[src/rtl/uart_tx_fifo.sv]
// rtl/uart_tx_fifo.sv - FIFO-buffered UART transmitter with runtime parity/stop selection
// Optional clear-to-send flow control is enabled by defining UART_TX_CTS_EN.
module uart_tx_fifo #(
  parameter int DATA_WIDTH = 8,
  parameter int FIFO_DEPTH = 4,
  localparam int LEVEL_W = $clog2(FIFO_DEPTH) + 1
) (
  input  logic                  i_clk,
  input  logic                  i_reset,
  input  logic [DATA_WIDTH-1:0] i_data,
  input  logic                  i_data_stb,
  output logic                  o_ready,
  output logic [LEVEL_W-1:0]    o_fifo_level,
  output logic                  o_busy,
  output logic                  o_uart_tx,
  input  logic [15:0]           i_baudrate_prescaler,
  input  logic [1:0]            i_parity,
  input  logic                  i_two_stop
`ifdef UART_TX_CTS_EN
  ,
  input  logic                  i_cts_n
`endif
);

  localparam int AW = $clog2(FIFO_DEPTH);
  localparam int BW = $clog2(DATA_WIDTH);

  typedef enum logic [2:0] {S_IDLE, S_START, S_DATA, S_PARITY, S_STOP} state_t;

  state_t                state, state_nxt;
  logic                  tx, tx_nxt;
  logic                  busy, busy_nxt;
  logic [DATA_WIDTH-1:0] shreg, shreg_nxt;
  logic [15:0]           baud_cnt, baud_nxt;
  logic [15:0]           prescale, prescale_nxt;
  logic [BW-1:0]         bit_cnt, bit_nxt;
  logic                  stop_cnt, stop_nxt;
  logic                  par_en, par_en_nxt;
  logic                  par_bit, par_bit_nxt;
  logic                  two_stop, two_stop_nxt;
  logic                  launch;
  logic                  clear_to_send;

  logic [DATA_WIDTH-1:0] mem [FIFO_DEPTH];
  logic [AW-1:0]         wr_ptr, rd_ptr;
  logic [LEVEL_W-1:0]    count, count_nxt;
  logic                  full, push, pop, can_start, bit_done;
  logic [DATA_WIDTH-1:0] head;

`ifdef UART_TX_CTS_EN
  logic [1:0] cts_sync;
  always_ff @(posedge i_clk or posedge i_reset) begin
    if (i_reset) cts_sync <= 2'b11;
    else         cts_sync <= {cts_sync[0], i_cts_n};
  end
  assign clear_to_send = ~cts_sync[1];
`else
  assign clear_to_send = 1'b1;
`endif

  assign full         = (count == LEVEL_W'(FIFO_DEPTH));
  assign o_ready      = ~full;
  assign push         = i_data_stb & ~full;
  assign pop          = launch;
  assign head         = mem[rd_ptr];
  assign o_fifo_level = count;
  assign o_busy       = busy;
  assign o_uart_tx    = tx;
  assign can_start    = (count != '0) && clear_to_send;
  assign bit_done     = (baud_cnt == 16'd0);

  always_comb begin
    count_nxt = count;
    if (push && !pop)      count_nxt = count + LEVEL_W'(1);
    else if (!push && pop) count_nxt = count - LEVEL_W'(1);
  end

  always_ff @(posedge i_clk) begin
    if (push) mem[wr_ptr] <= i_data;
  end

  always_ff @(posedge i_clk or posedge i_reset) begin
    if (i_reset) begin
      wr_ptr <= '0;
      rd_ptr <= '0;
      count  <= '0;
    end else begin
      if (push) wr_ptr <= wr_ptr + AW'(1);
      if (pop)  rd_ptr <= rd_ptr + AW'(1);
      count <= count_nxt;
    end
  end

  always_ff @(posedge i_clk or posedge i_reset) begin
    if (i_reset) begin
      state    <= S_IDLE;
      tx       <= 1'b1;
      busy     <= 1'b0;
      shreg    <= '0;
      baud_cnt <= '0;
      prescale <= '0;
      bit_cnt  <= '0;
      stop_cnt <= 1'b0;
      par_en   <= 1'b0;
      par_bit  <= 1'b0;
      two_stop <= 1'b0;
    end else begin
      state    <= state_nxt;
      tx       <= tx_nxt;
      busy     <= busy_nxt;
      shreg    <= shreg_nxt;
      baud_cnt <= baud_nxt;
      prescale <= prescale_nxt;
      bit_cnt  <= bit_nxt;
      stop_cnt <= stop_nxt;
      par_en   <= par_en_nxt;
      par_bit  <= par_bit_nxt;
      two_stop <= two_stop_nxt;
    end
  end

  always_comb begin
    state_nxt    = state;
    tx_nxt       = tx;
    shreg_nxt    = shreg;
    baud_nxt     = baud_cnt;
    bit_nxt      = bit_cnt;
    stop_nxt     = stop_cnt;
    prescale_nxt = prescale;
    par_en_nxt   = par_en;
    par_bit_nxt  = par_bit;
    two_stop_nxt = two_stop;
    launch       = 1'b0;

    if (state != S_IDLE) baud_nxt = bit_done ? prescale : baud_cnt - 16'd1;

    case (state)
      S_IDLE: begin
        tx_nxt = 1'b1;
        launch = can_start;
      end
      S_START: if (bit_done) begin
        state_nxt = S_DATA;
        tx_nxt    = shreg[0];
        shreg_nxt = shreg >> 1;
        bit_nxt   = '0;
      end
      S_DATA: if (bit_done) begin
        if (bit_cnt == BW'(DATA_WIDTH - 1)) begin
          if (par_en) begin
            state_nxt = S_PARITY;
            tx_nxt    = par_bit;
          end else begin
            state_nxt = S_STOP;
            tx_nxt    = 1'b1;
            stop_nxt  = two_stop;
          end
        end else begin
          tx_nxt    = shreg[0];
          shreg_nxt = shreg >> 1;
          bit_nxt   = bit_cnt + BW'(1);
        end
      end
      S_PARITY: if (bit_done) begin
        state_nxt = S_STOP;
        tx_nxt    = 1'b1;
        stop_nxt  = two_stop;
      end
      S_STOP: if (bit_done) begin
        if (stop_cnt)       stop_nxt = 1'b0;
        else if (can_start) launch   = 1'b1;
        else begin
          state_nxt = S_IDLE;
          tx_nxt    = 1'b1;
        end
      end
      default: state_nxt = S_IDLE;
    endcase

    // Frame start: pop the head word and freeze this frame's timing and format.
    if (launch) begin
      state_nxt    = S_START;
      tx_nxt       = 1'b0;
      shreg_nxt    = head;
      prescale_nxt = i_baudrate_prescaler;
      baud_nxt     = i_baudrate_prescaler;
      par_en_nxt   = i_parity[0] ^ i_parity[1];
      par_bit_nxt  = (^head) ^ (i_parity == 2'b01);
      two_stop_nxt = i_two_stop;
    end
  end

  assign busy_nxt = (state_nxt != S_IDLE) || (count_nxt != '0);

endmodule

[config.mk]
export PLATFORM = ihp-sg13g2
export DESIGN_NAME = uart_tx_fifo
export DESIGN_NICKNAME = d
export VERILOG_FILES = /design/src/rtl/uart_tx_fifo.sv
export SDC_FILE = /design/constraint.sdc
export NUM_CORES = 1
export LEC_CHECK = 0
export ABC_AREA = 1
export BUFFER_PORTS_ARGS = -buffer_cell sg13g2_buf_2
export CAP_MARGIN = 5
export CORE_AREA = 18 18 161 164
export DETAILED_ROUTE_END_ITERATION = 12
export DIE_AREA = 0 0 179 182
export PLACE_DENSITY = 0.66
export SYNTH_ARGS = -nofsm -noshare
export SYNTH_HDL_FRONTEND = slang
export SYNTH_SLANG_ARGS = --single-unit
[constraint.sdc]
create_clock -name i_clk -period 1.9 [get_ports i_clk]
set_input_delay 0.19 -clock i_clk [delete_from_list [all_inputs] [get_ports i_clk]]
set_output_delay 0.19 -clock i_clk [all_outputs]
set_load 0.005 [all_outputs]
==> results of run 1 <==
## power by group through the flow
stage	clock [W]	sequential [W]	combinational (W)
6_report	0.00185	0.00409	0.00233
5_1_grt	0.00196	0.00416	0.00261
4_1_cts	0.00188	0.00409	0.00208
3_5_place_dp	0	0.00410	0.00202
3_3_place_gp	0	0.00409	0.00197
2_1_floorplan	0	0.00399	0.00160
## logic make-up after synthesis
family                 synth area share (%)
multiplexers                          2.107
AND/OR/NAND/NOR                       18.31
other                               0.08429
buffers and inverters                 6.806
AO/OA/AOI/OAI                         17.88
flip-flops                            51.77
XOR/XNOR                              3.034
## layer usage
metal,vias to the layer above,routed length (um),track usage [%]
Metal1,2213,-,-
Metal2,1921,8462,16.65
Metal3,119,6747,10.28
Metal4,2,844,0.2437
Metal5,-,30,0
## how the worst max path moves through the flow
stage	start	endpoint	slack (ps)	cells past startpoint
3_5_place_dp	baud_cnt[0]	shreg[5]	-20	14
2_1_floorplan	baud_cnt[0]	shreg[1]	-10	15
5_1_grt	baud_cnt[0]	baud_cnt[1]	-310	26
4_1_cts	baud_cnt[0]	baud_cnt[7]	-5	15
6_report	baud_cnt[0]	baud_cnt[1]	-170	26
3_3_place_gp	baud_cnt[4]	baud_cnt[10]	60	13
## registers in the layout, summed over array words and instances (netlist names)
register and count:
shreg 8, stop_cnt 1, o_busy 1, bit_cnt 3, par_en 1, baud_cnt 16, wr_ptr 2, o_fifo_level 3
state 3, two_stop 1, prescale 16, o_uart_tx 1, rd_ptr 2, par_bit 1, mem 32
## area by class of cell
cell class / count / area share (%)
multi-input combinational: 383 / 33.61
timing repair buffer: 144 / 13.36
sequential: 91 / 41.03
clock buffer: 17 / 6.895
tie: 32 / 2.137
clock inverter: 5 / 0.2504
inverter: 54 / 2.721
## synth_stat cells, drive strengths merged
cell type  number
nor2           37
buf            30
o21ai          79
nor4            1
xnor2          16
xor2            2
nand3          21
dfrbpq         91
nor3            5
a21o           15
or2             1
a21oi          50
tiehi           1
mux2           10
nand2b          7
nor2b           3
and2            2
nand4           2
nand2         115
a22oi          15
inv            54
nand3b          2
## repair_timing
| item | CTS | global route |
|---|---|---|
| pin swaps | 0 | 12 |
| gates resized for setup | 7 | 48 |
| setup buffers | 18 | 29 |
| endpoints found under the setup margin | 14 | 53 |
## metrics by stage
step,utilization [%],cells
final,53.07,726
after global routing,53.07,726
after CTS,50.59,701
after detailed placement,46.07,661
after global placement,46.07,661
after floorplan,-,590
## worst max-delay path: stages, from the launching register on
cell	delay [ps]
dfrbpq_2	200
buf_1	80
buf_1	60
buf_1	60
buf_1	80
buf_1	70
buf_1	60
buf_1	60
buf_1	70
buf_1	80
buf_1	80
buf_1	60
buf_1	70
buf_1	80
buf_1	70
buf_1	60
buf_1	70
buf_1	80
buf_1	70
buf_1	70
nand2_1	50
inv_1	50
o21ai_1	60
o21ai_1	50
nand2_1	70
a21oi_1	70
a21o_1	80
==> results.toml, run 1 <==
[run]
cap_viol_max_count = 0

[clocking]
clkTransAtPathRegs_ps = 30
clockRootBuffer = "buf_8"
clkLatencyLatePin_ps = 300
cts_tree = "done"
cts_buffers = 17
htreeDepth = 4
cts_buffer_depth = 2
hold_buffers = 0
cts_sinks = 91

[power]
clkPwrFrac_pct = 22.4
powerDensity_mw_per_mm2 = 760.7
power.internal_w = 0.006126
total_power_w = 0.008267
p_leak_nw = 673.1
ir_drop_mv = 11.64
p_sw_w = 0.002140
power_frac_comb_pct = 28.2
p_sw_share_pct = 25.89
p_seq_share_pct = 49.5

[sta]
max_freq_mhz = 482.1
slew_headroom_pct = 89.89
holdWs_ps = 64.90
hold_viol_final = 0
rsz0062_at_grt = "yes"
fin_ws_ps = -174.3
layout_min_cycle_time_ps = 2074
fin_skew_ps = 16.44
tightest_slew_ps = 253.5
drv_fanout = 1
fin_crit_sh_pct = 109.2
setup_viol = 36
slew_viol_final = 0
setup_tns_ps = -1232

[hold_path]
hold_depth = 3
hold_path_end = "prescale[10]"
hold_path.class = "input pin to register"
hold_start = "i_baudrate_prescaler[10]"

[worst_setup_path]
start_kind = "register"
r2r_setup_slack_ps = -170
r2r-start = "baud_cnt[0]"
crit_fanout = 3
cp.required_ps = 2080
reg2reg_depth = 26
critical_path_class = "register to register"
regToRegEndpoint = "baud_cnt[1]"
crit_path_end_kind = "register"
cp.arrival_ps = 2250

[place]
gp_congestion = 0.4717
dp_slack_ps = -18.27
hpwl_um = 11430
placed_area_mm2 = 0.009433
port_buffers = 35

[run_status]
outcome = "finished, violations left"
failed_checks = "fanout limit, setup timing"

[detailed_routing]
dr.pass1.iters = 4
ant_nets = 0
wire_per_inst_um = 22.15
vias = 4255
routed_wl_um = 16080
via_per_inst = 5.861
drcViolationCount = 0
drt-initial-drc-count = 244

[synth]
synth_top_area_cell = "dfrbpq_1"
seq_area_frac_synth_pct = 51.77
syn_inst = 559
yosysWarnings = 1
ys_ff_latch = 91
yosys-top-cells-area = "dfrbpq_1 52%, nand2_1 9.2%, o21ai_1 8.3%"
synth_area_mm2 = 0.008611
synth_top_area_share_pct = 51.77
syn_avg_cell_area_um2 = 15.40
netlist-cell-type-count = 29

[layout]
finish.instance_area_mm2 = 0.01087
layout_commonest_cell = "nand2_1"
layout_common_cells = "99 x nand2_1, 90 x dfrbpq_1, 83 x buf_1, 79 x o21ai_1, 58 x inv_1"
multiInputGateArea_mm2 = 0.003652
fill_cells = 1161
drive_gt1_share_pct = 16.39
final_nets = 753
regArea_mm2 = 0.004460
antenna_cells = 0
syn_to_final_growth_pct = 26.21

[global_route]
grt_pass1_vias = 4189
grt_pass1_wl_um = 25150
antenna_found_initial = 0
overflow = 0
grt_usage_pct = 6.639
grt_max_degree = 17

[floorplan]
die_x_um = 179
ioPinCount = 36
dieArea_mm2 = 0.03258
start_util_pct = 42.05
nWellTaps = 0
coreArea_mm2 = 0.02048
die_h_um = 182
num_rows = 38
(Power assumes the default switching activity.)
==> inputs of run 2 (changes only) <==
Settings changed: REMOVE_ABC_BUFFERS from default to 1.
==> results.toml, run 2 (synthesis results as in run 1) <==
[run_status]
outcome = "finished, violations left"
failed_checks = "fanout limit, setup timing"

[power]
p_leak_nw = 665.3
powerDensity_mw_per_mm2 = 746.1
p_sw_w = 0.002167
p_seq_share_pct = 49.3
total_power_w = 0.008309
ir_drop_mv = 8.833
power_frac_comb_pct = 28.4
p_sw_share_pct = 26.07
power.internal_w = 0.006142
clkPwrFrac_pct = 22.3

[detailed_routing]
vias = 4290
drt-initial-drc-count = 234
wire_per_inst_um = 22.28
dr_wl_metal3_um = 6463
drt-metal2-wl_um = 9266
via_per_inst = 5.845
routed_wl_um = 16360
dr.pass1.iters = 4
ant_nets = 0
route.metal4.wl_um = 608
drcViolationCount = 0

[worst_setup_path]
cp.required_ps = 2080
crit_fanout = 3
cp_slowest_stage_delay_ps = 210
crit_path_end_kind = "register"
cp_cell_sequence = "nor2_2 -> nand4_1 -> nor3_2 -> nand3_1 -> nor3_2 -> nand3_1 -> buf_4 -> nor3_2 -> nand3_1 -> nand2_2 -> buf_2 -> nand3_1 -> nand3_1 -> nand2_2 -> nor2_2 -> nand2_1"
critical_path_class = "register to register"
start_kind = "register"
slowest_stage = "nand4_1"
cp.arrival_ps = 2220
critPathMostFrequentCell = "nand3_1"

[clocking]
clkTransAtPathRegs_ps = 30
cts_buffers = 17
clkLatencyLatePin_ps = 290
htreeDepth = 4
clockRootBuffer = "buf_8"
cts_sinks = 91
cts_tree = "done"
cts_buffer_depth = 2
hold_buffers = 0

[sta]
max_freq_mhz = 488.5
drv_fanout = 1
slew_headroom_pct = 86.61
rsz0062_at_grt = "yes"
fin_skew_ps = 3.733
hold_viol_final = 0
tightest_slew_ps = 335.8
layout_min_cycle_time_ps = 2047
setup_viol = 51
fin_ws_ps = -147.0
slew_viol_final = 0
fin_crit_sh_pct = 107.7

[place]
hpwl_um = 11230
port_buffers = 35
dp_slack_ps = -42.49
gp_congestion = 0.4548

[global_route]
grt_max_degree = 17
grt_pass1_vias = 4187
grt_pass1_wl_um = 25080
overflow = 0
grt_usage_pct = 6.527
antenna_found_initial = 0

[layout]
final_nets = 761
drive_gt1_share_pct = 20.03
layout_common_cells = "95 x nand2_1, 89 x dfrbpq_1, 82 x buf_1, 79 x o21ai_1, 57 x inv_1"
largest_register = "mem"
fill_cells = 1113
regArea_mm2 = 0.004462
layout_commonest_cell = "nand2_1"
antenna_cells = 0
multiInputGateArea_mm2 = 0.003745
top_regs = "mem: 32 flops, baud_cnt: 16 flops, prescale: 16 flops"
largest_reg_flops = 32
syn_to_final_growth_pct = 29.33

[floorplan]
nWellTaps = 0
die_x_um = 179
die_h_um = 182
coreArea_mm2 = 0.02048
ioPinCount = 36
dieArea_mm2 = 0.03258
start_util_pct = 42.05
num_rows = 38

[hold_path]
hold_path.class = "input pin to register"

[run]
cap_viol_max_count = 0
-- run 2: changes by cell type in the layout (fill, tap and decap cells not counted), sizes merged --
cell,change
buf,+8
-- run 2: worst max-delay path: cells and delay by family (launching register included) --
family	cells	cell delay [ps]
flip-flops	1	190
AND/OR/NAND/NOR	14	1550
buffers and inverters	2	190
-- run 2: metrics by stage --
stage                     area (um^2)  utilization [%]  setup TNS (ps)  hold slack, ps  cells
after CTS                       10590            51.70               0           51.27    733
after floorplan                  8544                -          -30510           264.8    560
final                           11140            54.39           -3382           77.58    734
after global routing            11140            54.39          -11830           53.38    734
after detailed placement         9462            46.21          -163.7           281.4    665
after global placement           9462            46.21               0           278.3    665
-- run 2: repair_timing --
action,in CTS,in global routing
pin swaps,1,33
endpoints found under the hold margin,0,0
setup buffers,46,12
resized for setup,2,86
setup endpoints to repair,23,54
-- run 2: cell type report --
type                            count  area share [%]
Clock buffer                       17           6.729
Clock inverter                      5          0.2444
Inverter                           54           2.672
Multi-Input combinational cell    383           33.63
Sequential cell                    91           40.06
Tie cell                           32           2.085
Timing Repair Buffer              152           14.58
-- run 2: power by group through the flow --
stage | Sequential [W] | Clock (W) | Combinational (W)
after global placement | 0.00409 | 0 | 0.00199
after global routing | 0.00417 | 0.00196 | 0.00263
final | 0.00410 | 0.00185 | 0.00236
after floorplan | 0.00402 | 0 | 0.00149
after detailed placement | 0.00411 | 0 | 0.00205
after CTS | 0.00409 | 0.00188 | 0.00211
-- run 2: final timing paths --
kind / startpoint / cells after the start / slack [ps] / end
max: baud_cnt[0] / 16 / -150 / o_busy
min: i_baudrate_prescaler[5] / 3 / 80 / prescale[5]
max reg2reg: baud_cnt[0] / 16 / -150 / o_busy
min reg2reg: mem[1][2] / 2 / 290 / mem[1][2]
max in group asynchronous: i_reset / 4 / 1140 / state[2]
min in group asynchronous: i_reset / 2 / 220 / baud_cnt[11]
-- run 2: layer usage --
layer	part of all wire [%]	vias to the layer above	global-route usage (%)
Metal4	3.7	3	0.1760
Metal2	57	1934	17.06
Metal3	40	109	9.609
Metal1	-	2244	-
Metal5	0.098	-	0
==> inputs of run 3 (changes only) <==
Settings changed: CORE_AREA 18 18 161 164 to 18 18 176 179, DIE_AREA 0 0 179 182 to 0 0 194 197, GPL_TIMING_DRIVEN from default to 0, PLACE_DENSITY 0.66 to 0.57.
==> results.toml, run 3 (synthesis results as in run 1) <==
[run_status]
outcome = "finished, violations left"
failed_checks = "fanout limit, setup timing"

[global_route]
busiest_layer = "Metal2"
grt_pass1_vias = 4423
overflow = 0
grt_usage_pct = 6.392
grtUsagemetal2_pct = 16.39
grt_pass1_wl_um = 28160
grt_max_degree = 17
antenna_found_initial = 0
grt_use_metal3_pct = 9.643
grtUsagemetal4_pct = 0.1936

[detailed_routing]
wire_per_inst_um = 24.39
drcViolationCount = 0
ant_nets = 0
drt-initial-drc-count = 226
via_per_inst = 5.896
vias = 4410
routed_wl_um = 18240
dr.pass1.iters = 4

[run]
cap_viol_max_count = 0

[clocking]
cts_buffers = 17
clkLatencyLatePin_ps = 300
htreeDepth = 4
cts_tree = "done"
cts_sinks = 91
clkTransAtPathRegs_ps = 30
clockRootBuffer = "buf_8"
cts_buffer_depth = 2
hold_buffers = 0

[sta]
slew_viol_final = 0
tightest_slew_ps = 527.5
layout_min_cycle_time_ps = 2219
hold_viol_final = 0
drv_fanout = 1
holdWs_ps = 65.37
slew_headroom_pct = 78.96
rsz0062_at_grt = "yes"
fin_ws_ps = -318.8
fin_crit_sh_pct = 116.8
fin_skew_ps = 8.263
setup_viol = 57
max_freq_mhz = 450.7

[layout]
layout_common_cells = "93 x nand2_1, 91 x buf_1, 89 x dfrbpq_1, 79 x o21ai_1, 57 x inv_1"
largest_register = "mem"
syn_to_final_growth_pct = 34.01
final_nets = 775
layout_commonest_cell = "nand2_1"
largest_reg_flops = 32
top_regs = "mem: 32 flops, baud_cnt: 16 flops, prescale: 16 flops"
drive_gt1_share_pct = 20.45
final_util_pct = 46.17
antenna_cells = 0

[floorplan]
ioPinCount = 36
start_util_pct = 34.45
die_h_um = 197
coreArea_mm2 = 0.02500
nWellTaps = 0
num_rows = 42
dieArea_mm2 = 0.03822
die_x_um = 194

[power]
powerDensity_mw_per_mm2 = 733.7
p_leak_nw = 923.8
total_power_w = 0.008466
ir_drop_mv = 12.94

[place]
hpwl_um = 12250
gp_congestion = 0.4560
port_buffers = 35
dp_slack_ps = -1349

[worst_setup_path]
r2r-start = "baud_cnt[0]"
critical_path_class = "register to register"
crit_fanout = 8
start_kind = "register"
r2r_setup_slack_ps = -320
regToRegEndpoint = "baud_cnt[1]"
cp.required_ps = 2080
reg2reg_depth = 19
crit_path_end_kind = "register"
cp.arrival_ps = 2400

[hold_path]
hold_depth = 3
hold_path_end = "prescale[9]"
hold_start = "i_baudrate_prescaler[9]"
hold_path.class = "input pin to register"
==> run 3: cell type report <==
cell class                 instances  area (um^2)
multi-input combinational        383         3736
clock buffer                      17        749.3
clock inverter                     5        27.22
fill                            1494        13460
sequential                        91         4462
tie                               32        232.2
inverter                          54        297.6
timing repair buffer             166         2036
==> run 3: per-stage QoR <==
step / instances / cell area (um^2) / TNS (ps)
2_1_floorplan: 560 / 8544 / -30510
3_3_place_gp: 595 / 8862 / -83220
3_5_place_dp: 647 / 9239 / -46880
4_1_cts: 742 / 11170 / -8690
5_1_grt: 748 / 11540 / -20090
6_report: 748 / 11540 / -12520
==> run 3: worst max-delay path by stage <==
stage / end / slack (ps) / start
2_1_floorplan: baud_cnt[1] / -840 / baud_cnt[0]
3_3_place_gp: baud_cnt[1] / -1830 / baud_cnt[0]
3_5_place_dp: shreg[3] / -1350 / baud_cnt[0]
4_1_cts: shreg[3] / -240 / baud_cnt[1]
5_1_grt: baud_cnt[1] / -440 / baud_cnt[0]
6_report: baud_cnt[1] / -320 / baud_cnt[0]
==> run 3: power breakdown <==
group / switching [W] / internal (W) / total (W)
combinational: 0.00130 / 0.00122 / 0.00252
clock: 0.000592 / 0.00127 / 0.00186
sequential: 0.000327 / 0.00376 / 0.00409
total: 0.00222 / 0.00625 / 0.00847
==> run 3: repair_timing <==
action	4_1_cts	5_1_grt
gates cloned	0	0
endpoints found under the setup margin	57	57
pin swaps	25	28
resized for setup	100	45
setup buffers	86	21
==> run 3: critical path, stage by stage, from the launching register on <==
cell	delay (ps)
dfrbpq_2	190
nor2_2	70
nand4_1	110
buf_4	110
nor3_2	90
buf_1	90
nand3_1	90
buf_4	110
nor3_2	90
nand3_1	110
buf_4	110
nor3_2	120
nand3_1	160
a21oi_1	140
buf_8	120
buf_16	80
buf_16	70
nand2_2	60
a21oi_2	80
a21o_1	90
==> run 3: layer usage <==
layer   vias up  share of wire [%]  wire length (um)
Metal4        4                3.8               693
Metal3      126                 40              7316
Metal5        -               0.14                26
Metal1     2260                  -                 -
Metal2     2020                 56             10200
